### src/rtl/bnn_pkg.sv
// Shared phase encoding and error codes for the BNN inference pipeline.
// The register bank and layer engines decode the same phase values.
package bnn_pkg;

    typedef enum logic [2:0] {
        S_IDLE    = 3'b000,
        S_LOAD    = 3'b001,
        S_LAYER_1 = 3'b010,
        S_LAYER_2 = 3'b011,
        S_LAYER_3 = 3'b100,
        S_DONE    = 3'b101,
        S_ERR     = 3'b110
    } phase_t;

    localparam logic [1:0] E_LOAD = 2'd0;
    localparam logic [1:0] E_L1   = 2'd1;
    localparam logic [1:0] E_L2   = 2'd2;
    localparam logic [1:0] E_L3   = 2'd3;

    localparam int LOAD_BITS = 3104;

endpackage

### src/rtl/bnn_watchdog.sv
// Per-phase cycle counter. Flags expiry on the cycle whose edge would bring
// the count up to the limit.
module bnn_watchdog #(
    parameter int TMO_W = 13
) (
    input  logic             clk,
    input  logic             reset_n,
    input  logic             clear,
    input  logic             enable,
    input  logic [TMO_W-1:0] limit,
    output logic             expired
);

    logic [TMO_W-1:0] count;

    always_ff @(posedge clk) begin
        if (!reset_n) begin
            count <= '0;
        end else if (clear) begin
            count <= '0;
        end else if (enable) begin
            count <= count + 1'b1;
        end
    end

    assign expired = enable && (count == limit - 1'b1);

endmodule

### src/rtl/bnn_sequencer.sv
// Phase controller for the BNN pipeline: load, three layers, class latch,
// and a sticky watchdog trap for hung phases.
module bnn_sequencer
    import bnn_pkg::*;
#(
    parameter int LOAD_TMO  = 4096,
    parameter int LAYER_TMO = 1024,
    parameter int TMO_W     = 13
) (
    input  logic       clk,
    input  logic       reset_n,
    input  logic       start,
    input  logic       load_done,
    input  logic       l1_done,
    input  logic       l2_done,
    input  logic       l3_done,
    input  logic [3:0] class_in,
    output logic [2:0] state,
    output logic       l1_start,
    output logic       l2_start,
    output logic       l3_start,
    output logic       busy,
    output logic       done,
    output logic [3:0] class_out,
    output logic       error,
    output logic [1:0] err_code
);

    phase_t           state_q;
    logic             l1_ok, l2_ok, l3_ok;
    logic             wd_clear, wd_en, wd_expired;
    logic [TMO_W-1:0] wd_limit;

    // The start pulse doubles as the first-cycle marker, so a done that
    // arrives together with its own start is never accepted.
    always_comb begin
        l1_ok    = (state_q == S_LAYER_1) && l1_done && !l1_start;
        l2_ok    = (state_q == S_LAYER_2) && l2_done && !l2_start;
        l3_ok    = (state_q == S_LAYER_3) && l3_done && !l3_start;
        wd_en    = (state_q == S_LOAD) || (state_q == S_LAYER_1) ||
                   (state_q == S_LAYER_2) || (state_q == S_LAYER_3);
        wd_limit = (state_q == S_LOAD) ? TMO_W'(LOAD_TMO) : TMO_W'(LAYER_TMO);
        wd_clear = 1'b0;
        case (state_q)
            S_IDLE:    wd_clear = start;
            S_LOAD:    wd_clear = load_done || wd_expired;
            S_LAYER_1: wd_clear = l1_ok || wd_expired;
            S_LAYER_2: wd_clear = l2_ok || wd_expired;
            S_LAYER_3: wd_clear = l3_ok || wd_expired;
            S_DONE:    wd_clear = 1'b1;
            default:   wd_clear = 1'b0;
        endcase
    end

    bnn_watchdog #(.TMO_W(TMO_W)) u_watchdog (
        .clk     (clk),
        .reset_n (reset_n),
        .clear   (wd_clear),
        .enable  (wd_en),
        .limit   (wd_limit),
        .expired (wd_expired)
    );

    // Completion is tested before expiry in every phase so a coincident done wins.
    always_ff @(posedge clk) begin
        if (!reset_n) begin
            state_q   <= S_IDLE;
            l1_start  <= 1'b0;
            l2_start  <= 1'b0;
            l3_start  <= 1'b0;
            busy      <= 1'b0;
            done      <= 1'b0;
            class_out <= 4'd0;
            error     <= 1'b0;
            err_code  <= E_LOAD;
        end else begin
            l1_start <= 1'b0;
            l2_start <= 1'b0;
            l3_start <= 1'b0;
            done     <= 1'b0;
            case (state_q)
                S_IDLE: begin
                    if (start) begin
                        busy <= 1'b1;
                        if (load_done) begin
                            state_q  <= S_LAYER_1;
                            l1_start <= 1'b1;
                        end else begin
                            state_q <= S_LOAD;
                        end
                    end
                end
                S_LOAD: begin
                    if (load_done) begin
                        state_q  <= S_LAYER_1;
                        l1_start <= 1'b1;
                    end else if (wd_expired) begin
                        state_q  <= S_ERR;
                        busy     <= 1'b0;
                        error    <= 1'b1;
                        err_code <= E_LOAD;
                    end
                end
                S_LAYER_1: begin
                    if (l1_ok) begin
                        state_q  <= S_LAYER_2;
                        l2_start <= 1'b1;
                    end else if (wd_expired) begin
                        state_q  <= S_ERR;
                        busy     <= 1'b0;
                        error    <= 1'b1;
                        err_code <= E_L1;
                    end
                end
                S_LAYER_2: begin
                    if (l2_ok) begin
                        state_q  <= S_LAYER_3;
                        l3_start <= 1'b1;
                    end else if (wd_expired) begin
                        state_q  <= S_ERR;
                        busy     <= 1'b0;
                        error    <= 1'b1;
                        err_code <= E_L2;
                    end
                end
                S_LAYER_3: begin
                    if (l3_ok) begin
                        state_q   <= S_DONE;
                        busy      <= 1'b0;
                        done      <= 1'b1;
                        class_out <= class_in;
                    end else if (wd_expired) begin
                        state_q  <= S_ERR;
                        busy     <= 1'b0;
                        error    <= 1'b1;
                        err_code <= E_L3;
                    end
                end
                S_DONE: begin
                    state_q <= S_IDLE;
                end
                S_ERR: begin
                    state_q <= S_ERR;
                end
                default: begin
                    state_q <= S_IDLE;
                    busy    <= 1'b0;
                end
            endcase
        end
    end

    assign state = state_q;

endmodule

### config.mk
export PLATFORM = ihp-sg13g2
export DESIGN_NAME = bnn_sequencer
export DESIGN_NICKNAME = d
export VERILOG_FILES = /design/src/rtl/bnn_pkg.sv /design/src/rtl/bnn_watchdog.sv /design/src/rtl/bnn_sequencer.sv
export SDC_FILE = /design/constraint.sdc
export NUM_CORES = 1
export LEC_CHECK = 0
export BUFFER_PORTS_ARGS = -buffer_cell sg13g2_buf_2
export CORE_MARGIN = 20
export CORE_UTILIZATION = 63
export DETAILED_ROUTE_END_ITERATION = 8
export HOLD_SLACK_MARGIN = 0.05
export PLACE_DENSITY = 0.95
export SLEW_MARGIN = 20
export SYNTH_ARGS = -nofsm -noshare
export SYNTH_HDL_FRONTEND = slang
export SYNTH_HIERARCHICAL = 1
export SYNTH_SLANG_ARGS = --single-unit
### constraint.sdc
create_clock -name clk -period 4.6 [get_ports clk]
set_input_delay 0.92 -clock clk [delete_from_list [all_inputs] [get_ports clk]]
set_output_delay 0.92 -clock clk [all_outputs]
set_load 0.05 [all_outputs]
### ihp-sg13g2_excerpts/config.mk
# Excerpt of ihp-sg13g2/config.mk
# A value set with ?= is a default, which the design's own settings replace.
export DONT_USE_CELLS += \
sg13g2_lgcp_1 \
sg13g2_sighold \
sg13g2_slgcp_1 \
sg13g2_dfrbp_2
export IO_PLACER_V ?= Metal2
export IO_PLACER_H ?= Metal3
export CORE_MARGIN ?= 17.5
export PLACE_DENSITY ?= 0.65
export MIN_ROUTING_LAYER    ?= Metal2
export MAX_ROUTING_LAYER    ?= Metal5
### ihp-sg13g2_excerpts/tech.lef
# Excerpt of ihp-sg13g2/lef/sg13g2_tech.lef
LAYER Metal1
  TYPE ROUTING ;
  DIRECTION HORIZONTAL ;
  PITCH 0.42 ;
  WIDTH 0.16 ;
END Metal1
LAYER Metal2
  TYPE ROUTING ;
  DIRECTION VERTICAL ;
  PITCH 0.48 ;
  WIDTH 0.20 ;
END Metal2
LAYER Metal3
  TYPE ROUTING ;
  DIRECTION HORIZONTAL ;
  PITCH 0.42 ;
  WIDTH 0.20 ;
END Metal3
LAYER Metal4
  TYPE ROUTING ;
  DIRECTION VERTICAL ;
  PITCH 0.48 ;
  WIDTH 0.20 ;
END Metal4
LAYER Metal5
  TYPE ROUTING ;
  DIRECTION HORIZONTAL ;
  PITCH 0.42 ;
  WIDTH 0.20 ;
END Metal5
# Excerpt of ihp-sg13g2/lef/sg13g2_stdcell.lef
SITE CoreSite
  CLASS CORE ;
  SIZE 0.48 BY 3.78 ;
END CoreSite
### ihp-sg13g2_excerpts/setRC.tcl
# Excerpt of ihp-sg13g2/setRC.tcl
# Resistance in kohm and capacitance in pF, per um of wire. Final timing uses extracted values instead.
set_layer_rc -layer Metal2 -resistance 2.53519E-03 -capacitance 1.69121E-04
set_layer_rc -layer Metal3 -resistance 1.54329E-03 -capacitance 1.82832E-04
set_layer_rc -layer Metal4 -resistance 6.31424E-04 -capacitance 1.66454E-04
set_layer_rc -layer Metal5 -resistance 6.84051E-04 -capacitance 8.57431E-05
set_wire_rc -signal -resistance 2.07259E-03 -capacitance 1.73072E-04
set_wire_rc -clock -resistance 2.48603E-03 -capacitance 1.44812E-04
### ihp-sg13g2_excerpts/cells.lib
/* An excerpt, not the whole library; the values are those that the flow read. It holds, for a
   selection of cell families, the type with the most instances after synthesis of the first run. It
   also covers part of the worst setup path after layout of the first run. Delay tables are given
   for some arcs of that path, cut to the rows and columns near its slews and loads. Other cells,
   attributes and tables are omitted. */
/* ihp-sg13g2/lib/sg13g2_stdcell_typ_1p20V_25C.lib */
library (sg13g2_stdcell_typ_1p20V_25C) {
  delay_model : table_lookup;
  capacitive_load_unit (1,pf);
  leakage_power_unit : "1pW";
  time_unit : "1ns";
  voltage_unit : "1V";
  nom_temperature : 25;
  nom_voltage : 1.2;
  operating_conditions (sg13g2_stdcell_typ_1p20V_25C) {
    process : 1;
    temperature : 25;
    voltage : 1.2;
  }
  lu_table_template (TIMING_DELAY_7x7ds1) {
    variable_1 : input_net_transition;
    variable_2 : total_output_net_capacitance;
  }
  cell (sg13g2_and4_1) {
    area : 14.5152;
    pin (X) {
      direction : "output";
      function : "(A*B*C*D)";
      timing () {
        related_pin : "A";
        timing_sense : positive_unate;
        timing_type : combinational;
        cell_fall (TIMING_DELAY_7x7ds1) {
          index_1 ("0.0186, 0.0966, 0.174");
          index_2 ("0.001, 0.0234, 0.039");
          values ( \
            "0.0635453, 0.120534, 0.155371", \
            "0.0992837, 0.157571, 0.192563", \
            "0.12202, 0.182192, 0.217401" \
          );
        }
      }
    }
    pin (A) {
      direction : "input";
      capacitance : 0.00236977;
      rise_capacitance : 0.0023564;
      fall_capacitance : 0.00238314;
    }
    pin (B) {
      direction : "input";
      capacitance : 0.00249579;
      rise_capacitance : 0.00253026;
      fall_capacitance : 0.00246131;
    }
    pin (C) {
      direction : "input";
      capacitance : 0.00249119;
      rise_capacitance : 0.00253497;
      fall_capacitance : 0.00244741;
    }
    pin (D) {
      direction : "input";
      capacitance : 0.00249915;
      rise_capacitance : 0.00255237;
      fall_capacitance : 0.00244592;
    }
  }
  cell (sg13g2_buf_1) {
    area : 7.2576;
    pin (X) {
      direction : "output";
      function : "A";
      timing () {
        related_pin : "A";
        timing_sense : positive_unate;
        timing_type : combinational;
        cell_fall (TIMING_DELAY_7x7ds1) {
          index_1 ("0.174, 0.3294");
          index_2 ("0.0234, 0.039");
          values ( \
            "0.163464, 0.198522", \
            "0.194589, 0.229552" \
          );
        }
      }
    }
    pin (A) {
      direction : "input";
      capacitance : 0.00226339;
      rise_capacitance : 0.00229273;
      fall_capacitance : 0.00223405;
    }
  }
  cell (sg13g2_dfrbpq_1) {
    area : 48.9888;
    cell_leakage_power : 510.516;
    pin (Q) {
      direction : "output";
      function : "IQ";
      timing () {
        related_pin : "CLK";
        timing_sense : non_unate;
        timing_type : rising_edge;
        cell_fall (TIMING_DELAY_7x7ds1) {
          index_1 ("0.0186, 0.0966");
          index_2 ("0.001, 0.0234, 0.039");
          values ( \
            "0.154285, 0.209118, 0.243731", \
            "0.191894, 0.246853, 0.281603" \
          );
        }
      }
    }
    pin (CLK) {
      direction : "input";
      capacitance : 0.00276968;
      rise_capacitance : 0.00296935;
      fall_capacitance : 0.00253673;
    }
    pin (D) {
      direction : "input";
      capacitance : 0.00141962;
      rise_capacitance : 0.00140953;
      fall_capacitance : 0.00142972;
    }
    pin (RESET_B) {
      direction : "input";
      capacitance : 0.00508666;
      rise_capacitance : 0.00509659;
      fall_capacitance : 0.00507838;
    }
    ff (IQ,IQN) {
      clear : "RESET_B'";
      clocked_on : "CLK";
      next_state : "D";
    }
  }
  cell (sg13g2_inv_1) {
    area : 5.4432;
    pin (Y) {
      direction : "output";
      function : "!(A)";
      timing () {
        related_pin : "A";
        timing_sense : negative_unate;
        timing_type : combinational;
        cell_fall (TIMING_DELAY_7x7ds1) {
          index_1 ("0.0186, 0.0966");
          index_2 ("0.001, 0.0234");
          values ( \
            "0.0198838, 0.0721482", \
            "0.0396842, 0.11785" \
          );
        }
      }
    }
    pin (A) {
      direction : "input";
      capacitance : 0.00286745;
      rise_capacitance : 0.0029192;
      fall_capacitance : 0.00281571;
    }
  }
  cell (sg13g2_nand2_1) {
    area : 7.2576;
    cell_leakage_power : 81.2456;
    pin (Y) {
      direction : "output";
      function : "!(A*B)";
    }
    pin (A) {
      direction : "input";
      capacitance : 0.00288593;
      rise_capacitance : 0.00292764;
      fall_capacitance : 0.00284422;
    }
    pin (B) {
      direction : "input";
      capacitance : 0.00297812;
      rise_capacitance : 0.00309603;
      fall_capacitance : 0.0028602;
    }
  }
  cell (sg13g2_nor2_1) {
    area : 7.2576;
    cell_leakage_power : 82.9235;
    pin (Y) {
      direction : "output";
      function : "!(A+B)";
      timing () {
        related_pin : "A";
        timing_sense : negative_unate;
        timing_type : combinational;
        cell_rise (TIMING_DELAY_7x7ds1) {
          index_1 ("0.0966, 0.174, 0.3294");
          index_2 ("0.001, 0.0234");
          values ( \
            "0.0656106, 0.20404", \
            "0.078468, 0.231196", \
            "0.0942048, 0.278964" \
          );
        }
      }
    }
    pin (A) {
      direction : "input";
      capacitance : 0.00304068;
      rise_capacitance : 0.00301218;
      fall_capacitance : 0.00306918;
    }
    pin (B) {
      direction : "input";
      capacitance : 0.00291906;
      rise_capacitance : 0.00299277;
      fall_capacitance : 0.00284534;
    }
  }
  cell (sg13g2_or2_1) {
    area : 9.072;
    pin (X) {
      direction : "output";
      function : "(A+B)";
      timing () {
        related_pin : "B";
        timing_sense : positive_unate;
        timing_type : combinational;
        cell_fall (TIMING_DELAY_7x7ds1) {
          index_1 ("0.0186, 0.0966");
          index_2 ("0.001, 0.0234");
          values ( \
            "0.0860163, 0.150795", \
            "0.117977, 0.183621" \
          );
        }
      }
    }
    pin (A) {
      direction : "input";
      capacitance : 0.00246875;
      rise_capacitance : 0.0024593;
      fall_capacitance : 0.00247819;
    }
    pin (B) {
      direction : "input";
      capacitance : 0.00229712;
      rise_capacitance : 0.00234896;
      fall_capacitance : 0.00224527;
    }
  }
  cell (sg13g2_xnor2_1) {
    area : 14.5152;
    cell_leakage_power : 194.767;
    pin (Y) {
      direction : "output";
      function : "!(A^B)";
    }
    pin (A) {
      direction : "input";
      capacitance : 0.00562179;
      rise_capacitance : 0.00565498;
      fall_capacitance : 0.0055886;
    }
    pin (B) {
      direction : "input";
      capacitance : 0.00508831;
      rise_capacitance : 0.00510961;
      fall_capacitance : 0.00506701;
    }
  }
}
=== Use of the excerpt's cells after synthesis of the first run ===
{| class="wikitable"
|+ Cells by type
! cell !! number !! total area (um^2)
|-
| dfrbpq_1 || 28 || 1371.7
|-
| nor2_1 || 26 || 188.7
|-
| xnor2_1 || 22 || 319.3
|-
| nand2_1 || 18 || 130.6
|-
| inv_1 || 17 || 92.5
|-
| and4_1 || 3 || 43.5
|-
| buf_1 || 3 || 21.8
|-
| or2_1 || 2 || 18.1
|-
| types not in the excerpt (26) || 120 || 1348.0
|-
| all cells || 239 || 3534.3
|}

=== Cell delays on the worst setup path of the routed design of the first run ===
Loads are pin plus wire capacitance. Wire resistance can move a delay away from a plain table lookup.

* Path kind: register to register
* Launch clock arrival: 0.1866 ns

{| class="wikitable"
|+ Arc by arc
! cell !! arc !! edge in and out !! input wire delay (ns) !! input transition (ns) !! fanout !! load (pF) !! cell delay (ns)
|-
| dfrbpq_1 || CLK->Q || rise->fall || 0.0000 || 0.0433 || 6 || 0.0318 || 0.2396
|-
| nor2_1 || A->Y || fall->rise || 0.0003 || 0.1029 || 4 || 0.0176 || 0.1704
|-
| and2_1 || B->X || rise->rise || 0.0001 || 0.1629 || 2 || 0.0096 || 0.1469
|-
| inv_1 || A->Y || rise->fall || 0.0001 || 0.0543 || 2 || 0.0110 || 0.0575
|-
| or2_1 || B->X || fall->fall || 0.0001 || 0.0456 || 1 || 0.0068 || 0.1138
|-
| nor4_2 || D->Y || fall->rise || 0.0001 || 0.0379 || 2 || 0.0150 || 0.1533
|-
| xor2_1 || B->X || rise->rise || 0.0002 || 0.1796 || 1 || 0.0064 || 0.1600
|-
| o21ai_1 || A1->Y || rise->fall || 0.0001 || 0.0836 || 1 || 0.0062 || 0.0926
|-
| and4_1 || A->X || fall->fall || 0.0001 || 0.0599 || 4 || 0.0245 || 0.1423
|-
| nor4_1 || A->Y || fall->rise || 0.0005 || 0.0850 || 3 || 0.0130 || 0.2804
|-
| nand3_1 || B->Y || rise->fall || 0.0001 || 0.2770 || 1 || 0.0048 || 0.1417
|-
| and4_1 || C->X || fall->fall || 0.0000 || 0.0939 || 1 || 0.0031 || 0.1160
|-
| nand2b_1 || A_N->Y || fall->fall || 0.0000 || 0.0248 || 7 || 0.0294 || 0.1854
|-
| buf_1 || A->X || fall->fall || 0.0001 || 0.1857 || 7 || 0.0289 || 0.1780
|-
| nor2_1 || A->Y || fall->rise || 0.0002 || 0.0967 || 1 || 0.0031 || 0.0788
|}

* Arrival time: 2.4453 ns
* Required time: 4.6726 ns
* Setup slack: 2.2273 ns

==> metrics.txt, run 1 <==
drt initial violations=62; min cycle time layout=2.37 ns; RSZ-0062 raised after global routing=no; ANT cells=0; initial antenna violation count=0; ratio of cells with drive above 1 in the final layout=11.2%; via count=1746; final setup margin=2.23 ns; P&R area growth vs syn=19.5%; Int Pwr=0.398 mW; Reg clk slew, reported paths=0.05 ns; WL/cell=18.0 um; status=finished, final reports clean; Root Buffer=buf_4; Die Y=115 um; wire length of the first global-routing pass=9.88 mm; H-tree levels=2; Least-Margin Pin Slew=0.374 ns; std cell rows=19; drt pass-1 iters=4; Hold Path Class=register to register; Crit. End Element=register; CP Capture Point=u_watchdog/count[11]; Core Area=5340 um^2; # port buffers=25; crit path DAT=2.45 ns; post-synthesis sequential area ratio=38.8%; CTS tree=built; Tcrit/Tclk final=51.6%; Total Power=0.486 mW; Die W=115 um; Total Routing Usage GR=6.79%; CP startpoint kind=register; vias per cell=5.27; FF-to-FF End=u_watchdog/count[11]; postcts setup bufs=0; Peak VDD IR=1340 uV; R2R cell count=14; skew final=0.00496 ns; pwr dens=115 nW/um^2; routed wire length=5.97 mm; # hold bufs at CTS=0; CTS Buf Count=5; Flop pwr share=69.5%; post-synth cell types=34; Sw Share=18.1%; residual DRC count=0; max-fanout violation count=0; worst setup path start=state[1]; synthesized flop and latch total=28; Fin. Hold Viols=0; mapped cell area=3530 um^2; post-CTS sizing=0; Tapcells=0; crit path kind=register to register; Post-DP HPWL=4.96 mm; Crit Path Max Fanout=7; Comb pwr share=12.7%; Slew HR=85.1%; final setup vio count=0; Setup TNS Final=0 ns; GPL Wtd Cong=0.513; area of the die=13200 um^2; Slew Limit Fails=0; Worst R2R Start=state[1]; initial core utilization=66.1%; Mapped Cells=239; grt total ovfl=0; Max Root-Sink Buffers=2; total of max-cap violations=0; Max Freq=421 MHz; reg2reg setup slack=2.23 ns; nets@finish=344; clock sink total=28; Leak=88.3 nW; critical path data required time=4.67 ns; later-pin clock latency in the skew report=0.19 ns; vias in the first global route=1667; DRT antenna net count=0; largest net degree at the start of global routing=10; Setup WS pre-CTS=2.24 ns; YS warnings=4; syn_area_per_cell=14.8 um^2; Psw=0.0878 mW; I/O pin cnt=26; Clock Power Share=17.8%
[metal layers]
| layer | GRT usage [%] | vias to the layer above | routed length (um) |
|---|---|---|---|
| Metal1 | - | 951 | - |
| Metal2 | 19.6 | 739 | 3420 |
| Metal3 | 8.91 | 56 | 2210 |
| Metal4 | 0 | 0 | 343 |
| Metal5 | 0 | - | 0 |
[cells in the mapped netlist, drive strengths merged]
library cell	instances	share of area (%)
dfrbpq	28	39
inv	17	2.6
nand3	9	2.3
xnor2	22	9.0
or3	2	0.77
or4	5	2.1
nor3	14	3.8
or2	2	0.51
a22oi	3	0.92
nor2b	7	1.8
nand4	4	1.2
xor2	7	2.9
and2	10	2.6
nand2b	9	2.6
nand2	18	3.7
tiehi	2	0.41
a21oi	9	2.3
mux2	6	3.1
tielo	1	0.21
a221oi	1	0.41
and4	3	1.2
nor4	11	4.0
nand3b	2	0.72
buf	9	3.5
o21ai	12	3.1
nor2	26	5.3
[final cells by class]
class                           instances  area, um^2
Fill cell                             236        1120
Inverter                               17        92.5
Multi-Input combinational cell        182        1920
Tie cell                               65         472
Timing Repair Buffer                   34         292
Clock buffer                            5        72.6
Sequential cell                        28        1370
[power by group through the flow]
| stage | sequential (mW) | clock (mW) | combinational [mW] |
|---|---|---|---|
| after floorplan | 0.347 | 0 | 0.0439 |
| after global placement | 0.342 | 0 | 0.0589 |
| after detailed placement | 0.342 | 0 | 0.0599 |
| after CTS | 0.337 | 0.0905 | 0.0602 |
| after global routing | 0.337 | 0.0997 | 0.0686 |
| final | 0.337 | 0.0864 | 0.0619 |
[flip-flops by register name (all words and copies together) (netlist names)]
signal and cells:
done 1, state 3, error 1, err_code 2, u_watchdog/count 13, l3_start 1, l1_start 1, l2_start 1
busy 1, class_out 4
[worst min-delay path by stage]
stage / startpoint / to / slack (ns) / cells after the start
final: class_out[1] / class_out[1] / 0.30 / 2
after CTS: class_out[1] / class_out[1] / 0.31 / 2
after global placement: err_code[1] / err_code[1] / 0.27 / 2
after floorplan: u_watchdog/count[12] / u_watchdog/count[12] / 0.31 / 2
after detailed placement: class_out[1] / class_out[1] / 0.29 / 2
after global routing: err_code[1] / err_code[1] / 0.32 / 2
[critical path, stage by stage, from the launching register on]
cell and delay [ns]:
dfrbpq_1 0.24, nor2_1 0.17, and2_1 0.15, inv_1 0.06, or2_1 0.11, nor4_2 0.15
xor2_1 0.16, o21ai_1 0.09, and4_1 0.14, nor4_1 0.28, nand3_1 0.14, and4_1 0.12
nand2b_1 0.19, buf_1 0.18, nor2_1 0.08
[kinds of logic after synthesis]
kind of cell	share of synthesized area (%)
flops	38.8
mux	3.08
other cells	0.616
buf+inv	6.16
xor+xnor	11.9
simple gates	32.7
compound gates	6.72
[through the flow]
stage / hold slack (ns) / instances / util (%) / cell area [um^2]
3_3_place_gp: 0.274 / 326 / 77.7 / 4150
4_1_cts: 0.306 / 331 / 79.0 / 4220
6_report: 0.303 / 331 / 79.0 / 4220
2_1_floorplan: 0.308 / 301 / - / 3980
3_5_place_dp: 0.293 / 326 / 77.7 / 4150
5_1_grt: 0.321 / 331 / 79.0 / 4220
[cell usage in the layout, fill, tap and decap left out, types with 10 or more instances in the layout]
master    netlist  routed
inv_1          17      17
buf_2           2      25
nor2_1         26      26
dfrbpq_1       28      28
o21ai_1        12      12
xnor2_1        22      22
tiehi           2      28
nand2_1        18      18
tielo           1      37
and2_1         10      10
nor3_1         13      13
No activity file was read; power rests on OpenSTA's default activity.
==> inputs of run 2 (changes only) <==
--- a/config.mk
+++ b/config.mk
@@ -5,12 +5,13 @@
 export SDC_FILE = /design/constraint.sdc
 export NUM_CORES = 1
 export LEC_CHECK = 0
+export ABC_AREA = 1
 export BUFFER_PORTS_ARGS = -buffer_cell sg13g2_buf_2
 export CORE_MARGIN = 20
-export CORE_UTILIZATION = 63
+export CORE_UTILIZATION = 58
 export DETAILED_ROUTE_END_ITERATION = 8
 export HOLD_SLACK_MARGIN = 0.05
-export PLACE_DENSITY = 0.95
+export PLACE_DENSITY = 0.93
 export SLEW_MARGIN = 20
 export SYNTH_ARGS = -nofsm -noshare
 export SYNTH_HDL_FRONTEND = slang
==> constraint.sdc (replaced) <==
create_clock -name clk -period 2.3 [get_ports clk]
set_input_delay 0.46 -clock clk [delete_from_list [all_inputs] [get_ports clk]]
set_output_delay 0.46 -clock clk [all_outputs]
set_load 0.05 [all_outputs]
==> run 2 against run 1 <==
  * Utilization decreased by 4.9 points
  * Largest cell class unchanged
  * Routed wire length decreased by 4.2%
  * Flip-flop and latch count unchanged
==> metrics.txt, run 2 <==
status=finished, final reports clean; skew final=0.00153 ns; Flop pwr share=68.9%; WL/cell=16.4 um; Crit Path Max Fanout=6; crit path DAT=2.05 ns; Tcrit/Tclk final=85.7%; max reg flops=13; vias in the first global route=1709; ANT cells=0; Max Freq=507 MHz; final setup vio count=0; Crit. End Element=register; most frequent cells in the layout=nand2_1, nor2_1, inv_1; Max Root-Sink Buffers=2; post-synth cell types=24; Total Routing Usage GR=6.29%; RSZ-0062 raised after global routing=no; Sw Share=19.2%; post-synthesis sequential area ratio=40.8%; Hold Path Depth=2; largest net degree at the start of global routing=9; max-fanout violation count=0; CTS Buf Count=5; main area contributors after synthesis=dfrbpq_1, nand2_1, nor2_1; Top reg by flops=u_watchdog/count; reg2reg setup slack=0.33 ns; Worst R2R Start=state[0]; Psw=0.188 mW; # hold bufs at CTS=0; Least-Margin Pin Slew=0.193 ns; Reg clk slew, reported paths=0.05 ns; GPL Wtd Cong=0.504; Root Buffer=buf_4; std cell rows=19; area of the die=13500 um^2; Fin. Hold Viols=0; Metal4 Wirelength=128 um; Leak=104 nW; drt initial violations=77; Metal2 WL=3.32 mm; Die W=116 um; mapped cell area=3360 um^2; pwr dens=242 nW/um^2; critical path data required time=2.37 ns; leading cell type in the layout, fill and taps excluded=nand2_1; DRT antenna net count=0; nets@finish=361; Setup TNS Final=0 ns; residual DRC count=0; Post-DP HPWL=4.77 mm; Fillers=279; P&R area growth vs syn=20.1%; CTS tree=built; vias per cell=4.87; most common cell in the netlist=nand2_1; Die Y=116 um; via count=1696; Slew Limit Fails=0; ratio of cells with drive above 1 in the final layout=15.5%; Peak VDD IR=4810 uV; Hold Path Class=register to register; H-tree levels=2; Int Pwr=0.791 mW; later-pin clock latency in the skew report=0.19 ns; post-synth top area share=40.8%; total of max-cap violations=0; leading area contributor after synthesis=dfrbpq_1; wire length of the first global-routing pass=9.69 mm; # port buffers=25; crit path kind=register to register; Synth Flop Type=dfrbpq_1; min cycle time layout=1.97 ns; clock sink total=28; CP startpoint kind=register; Core Area=5450 um^2; Mapped Cells=263; hold path endpoint=class_out[0]; R2R cell count=21; hold path startpoint=class_out[0]; Tapcells=0; routed wire length=5.72 mm; Slew HR=92.3%; final core utilization=74.2%; initial antenna violation count=0; initial core utilization=61.8%; FF-to-FF End=err_code[0]; drt pass-1 iters=4; syn_area_per_cell=12.8 um^2; synthesized flop and latch total=28; DR WL Metal3=2.24 mm; YS warnings=4; Comb pwr share=12.8%; I/O pin cnt=26; most frequent cells after synthesis=nand2_1, nor2_1, inv_1, dfrbpq_1, a21oi_1; Clock Power Share=18.3%; grt total ovfl=0
run 2: cell types whose count changed after synthesis, moves of 9 or more:
cell	before	now
nor2_1	26	36
nor4_1	9	0
xnor2_1	22	7
nand2_1	18	48
inv_1	17	35
and2_1	10	0
run 2: timing repair:
item                       4_1_cts  5_1_grt
setup buffers                    0        1
setup endpoints to repair        0        6
resized for setup                0        1
run 2: per-layer routing:
layer   global-route usage [%]  vias to the layer above  part of all wire [%]
Metal1                       -                      957                     -
Metal2                    17.5                      705                    58
Metal3                    8.80                       31                    39
Metal4                       0                        3                   2.2
Metal5                       0                        -                  0.72
run 2: per-stage QoR:
stage / std cells / worst slack [ns] / total power [mW] / area, um^2 / hold slack, ns
5_1_grt: 348 / 0.0716 / 1.02 / 4040 / 0.321
2_1_floorplan: 316 / 0.330 / 0.776 / 3750 / 0.282
3_3_place_gp: 342 / 0.353 / 0.802 / 3960 / 0.275
3_5_place_dp: 342 / 0.242 / 0.804 / 3960 / 0.286
4_1_cts: 347 / 0.223 / 0.982 / 4030 / 0.300
6_report: 348 / 0.329 / 0.980 / 4040 / 0.295
run 2: worst max-delay path by stage:
stage                  start                   end  slack (ns)  cells past startpoint
floorplan           state[1]  u_watchdog/count[10]        0.33                     22
global placement    state[0]   u_watchdog/count[7]        0.35                     23
detailed placement  state[0]   u_watchdog/count[5]        0.24                     23
CTS                 state[0]   u_watchdog/count[5]        0.22                     23
global route        state[0]           err_code[0]        0.07                     21
finish              state[0]           err_code[0]        0.33                     21
run 2: power by group through the flow:
stage	clock [mW]	sequential [mW]	combinational, mW
3_3_place_gp	0	0.684	0.118
2_1_floorplan	0	0.698	0.0781
6_report	0.179	0.675	0.125
4_1_cts	0.187	0.674	0.120
3_5_place_dp	0	0.684	0.120
5_1_grt	0.202	0.675	0.141
run 2: kinds of logic (layout without fill, tap and decap cells):
kind of cell	count (synthesis)	in the layout	synth area share, %
AOI/OAI and AO/OA	31	31	8.68
xor gates and xnor gates	10	10	4.31
buffers and inverters	42	74	7.87
DFF	28	28	40.8
other	3	56	0.647
and+or+nand+nor	149	149	37.7
run 2: final cells by class:
cell class / instances / area, um^2 / area share, %
Multi-Input combinational cell: 190 / 1710 / 42.2
Tie cell: 56 / 406 / 10.1
Sequential cell: 28 / 1370 / 33.9
Inverter: 38 / 212 / 5.25
Clock buffer: 5 / 72.6 / 1.80
Timing Repair Buffer: 31 / 272 / 6.74
run 2: critical path: stages (launching register included):
cell and delay (ns):
dfrbpq_1 0.24, nor2_2 0.12, nand2_2 0.08, inv_2 0.04, nor2_1 0.05, inv_1 0.08, nand2_1 0.07, nor2_1 0.07
nand2_1 0.06, nor2_1 0.06, nand2_1 0.05, nor2_1 0.07, nand3_1 0.11, nor2b_2 0.06, nand3_1 0.09, nor2b_2 0.07
buf_1 0.15, o21ai_1 0.09, nor2_2 0.09, nand2_2 0.08, nand2b_1 0.05, nor2b_1 0.10
==> inputs of run 3 (changes only) <==
--- a/config.mk
+++ b/config.mk
@@ -10,6 +10,7 @@
 export CORE_MARGIN = 20
 export CORE_UTILIZATION = 58
 export DETAILED_ROUTE_END_ITERATION = 8
+export GPL_TIMING_DRIVEN = 0
 export HOLD_SLACK_MARGIN = 0.05
 export PLACE_DENSITY = 0.93
 export SLEW_MARGIN = 20
==> run 3 against run 2 <==
  * Final cell count up 6.3%
  * Largest power group unchanged
  * Flip-flop and latch count unchanged
  * Largest cell class unchanged
  * Total power increased by 3.1%
==> metrics.txt, run 3 (synthesis gave the netlist of run 2 again) <==
status=finished, final reports clean; skew final=0.00807 ns; Tcrit/Tclk final=94.4%; Max Root-Sink Buffers=2; max reg flops=13; Hold Path Class=register to register; min cycle time layout=2.17 ns; vias in the first global route=1652; Setup WS pre-CTS=-0.110 ns; I/O pin cnt=26; hold path startpoint=class_out[3]; CTS tree=built; Die Y=116 um; crit path cell chain=nor2_2 > buf_1 > buf_1 > buf_1 > buf_1 > buf_1 > buf_1 > buf_1 > buf_1 > buf_1 > buf_1 > buf_1 > buf_1 > nand2b_1 > nor2b_1 > a21oi_1 > nand2_1 > nor2b_1 > inv_1 > buf_1 > buf_4 > nor3_1; Max Freq=460 MHz; Total Routing Usage GR=5.78%; final instance area=4240 um^2; pwr dens=238 nW/um^2; CP startpoint kind=register; Slew HR=91.8%; DRT antenna net count=0; drt pass-1 iters=4; DR WL Metal3=2.46 mm; most frequent cells in the layout=nand2_1, nor2_1, inv_1, tiehi, tielo; CTS Buf Count=5; initial core utilization=61.8%; final core utilization=77.8%; GPL Wtd Cong=0.502; ANT cells=0; Tapcells=0; Worst R2R Start=state[0]; crit path kind=register to register; reg2reg setup slack=0.13 ns; critical path data required time=2.36 ns; FF-to-FF End=u_watchdog/count[12]; Least-Margin Pin Slew=0.205 ns; grt total ovfl=0; std cell rows=19; Core Area=5450 um^2; crit path DAT=2.23 ns; worst path bufs/invs=15; Metal2 WL=3.44 mm; dpl cell area=4010 um^2; H-tree levels=2; Post-DP HPWL=4.46 mm; WL/cell=17.3 um; Top reg by flops=u_watchdog/count; via count=1867; Fin. Hold Viols=0; Root Buffer=buf_4; routed wire length=6.40 mm; # hold bufs at CTS=0; vias per cell=5.05; hold path endpoint=class_out[3]; Reg clk slew, reported paths=0.05 ns; drt initial violations=153; R2R cell count=22; wire length of the first global-routing pass=9.12 mm; # port buffers=25; Peak VDD IR=2770 uV; CP delay by family, top=buffers and inverters; largest net degree at the start of global routing=9; Crit Path Max Fanout=8; final setup margin=0.128 ns; Die W=116 um; Metal4 Wirelength=496 um; leading cell type in the layout, fill and taps excluded=nand2_1; P&R area growth vs syn=26.1%; Leak=95.4 nW; critical-path cell with the highest stage delay=dfrbpq_1; final setup vio count=0; clock sink total=28; later-pin clock latency in the skew report=0.20 ns; max-fanout violation count=0; Fillers=250; initial antenna violation count=0; Crit. End Element=register; area of the die=13500 um^2; residual DRC count=0; ratio of cells with drive above 1 in the final layout=16.5%; Slew Limit Fails=0; total of max-cap violations=0; nets@finish=383; Max stage delay on crit path=0.29 ns; Hold Path Depth=2; Crit path top cell by count=buf_1
==> run 3: changes by cell type in the layout (fill, tap and decap cells not counted), sizes merged <==
| cell | before | now |
|---|---|---|
| buf | 36 | 58 |
==> run 3: worst min-delay path: stages (launching register included) <==
cell      delay (ns)
dfrbpq_1        0.18
inv_1           0.03
a21oi_1         0.05
==> run 3: cell type report <==
type	instances	area, um^2	share of cell area [%]
multi-input combinational	190	1710	40.3
sequential	28	1370	32.4
timing repair buffer	49	412	9.71
tie	56	406	9.58
inverter	38	214	5.05
clock buffer	5	72.6	1.71
buffer	4	52.6	1.24
==> run 3: layer usage <==
metal | global-route usage [%] | share of wire (%)
Metal2 | 15.4 | 54
Metal3 | 8.49 | 38
Metal4 | 0.140 | 7.7
Metal5 | 0 | 0
==> run 3: how the worst max path moves through the flow <==
stage	from	to	slack (ns)	cells after the start
after global placement	state[1]	u_watchdog/count[1]	0.10	22
final	state[0]	u_watchdog/count[12]	0.13	22
after detailed placement	state[2]	u_watchdog/count[12]	-0.11	24
after floorplan	state[1]	u_watchdog/count[10]	0.33	22
after CTS	state[2]	u_watchdog/count[12]	0.03	24
after global routing	state[1]	u_watchdog/count[10]	-0.09	23
==> run 3: report_power, final <==
part	switching (mW)	total [mW]	internal [mW]
clock	0.103	0.183	0.0806
sequential	0.00558	0.674	0.669
combinational	0.0955	0.152	0.0567
total	0.204	1.01	0.806
==> run 3: timing repair <==
| item | in CTS | in global routing |
|---|---|---|
| setup endpoints to repair | 8 | 12 |
| pin swaps | 0 | 1 |
| endpoints found under the hold margin | 0 | 0 |
| setup buffers | 1 | 18 |
| gates resized for setup | 1 | 6 |
==> run 3: stage by stage <==
step	power, mW	cells	hold WS (ns)	setup TNS, ns
after floorplan	0.776	316	0.282	0
after global placement	0.800	341	0.275	0
after detailed placement	0.805	346	0.281	-0.793
after CTS	0.983	352	0.294	0
after global routing	1.05	370	0.310	-0.633
final	1.01	370	0.289	0
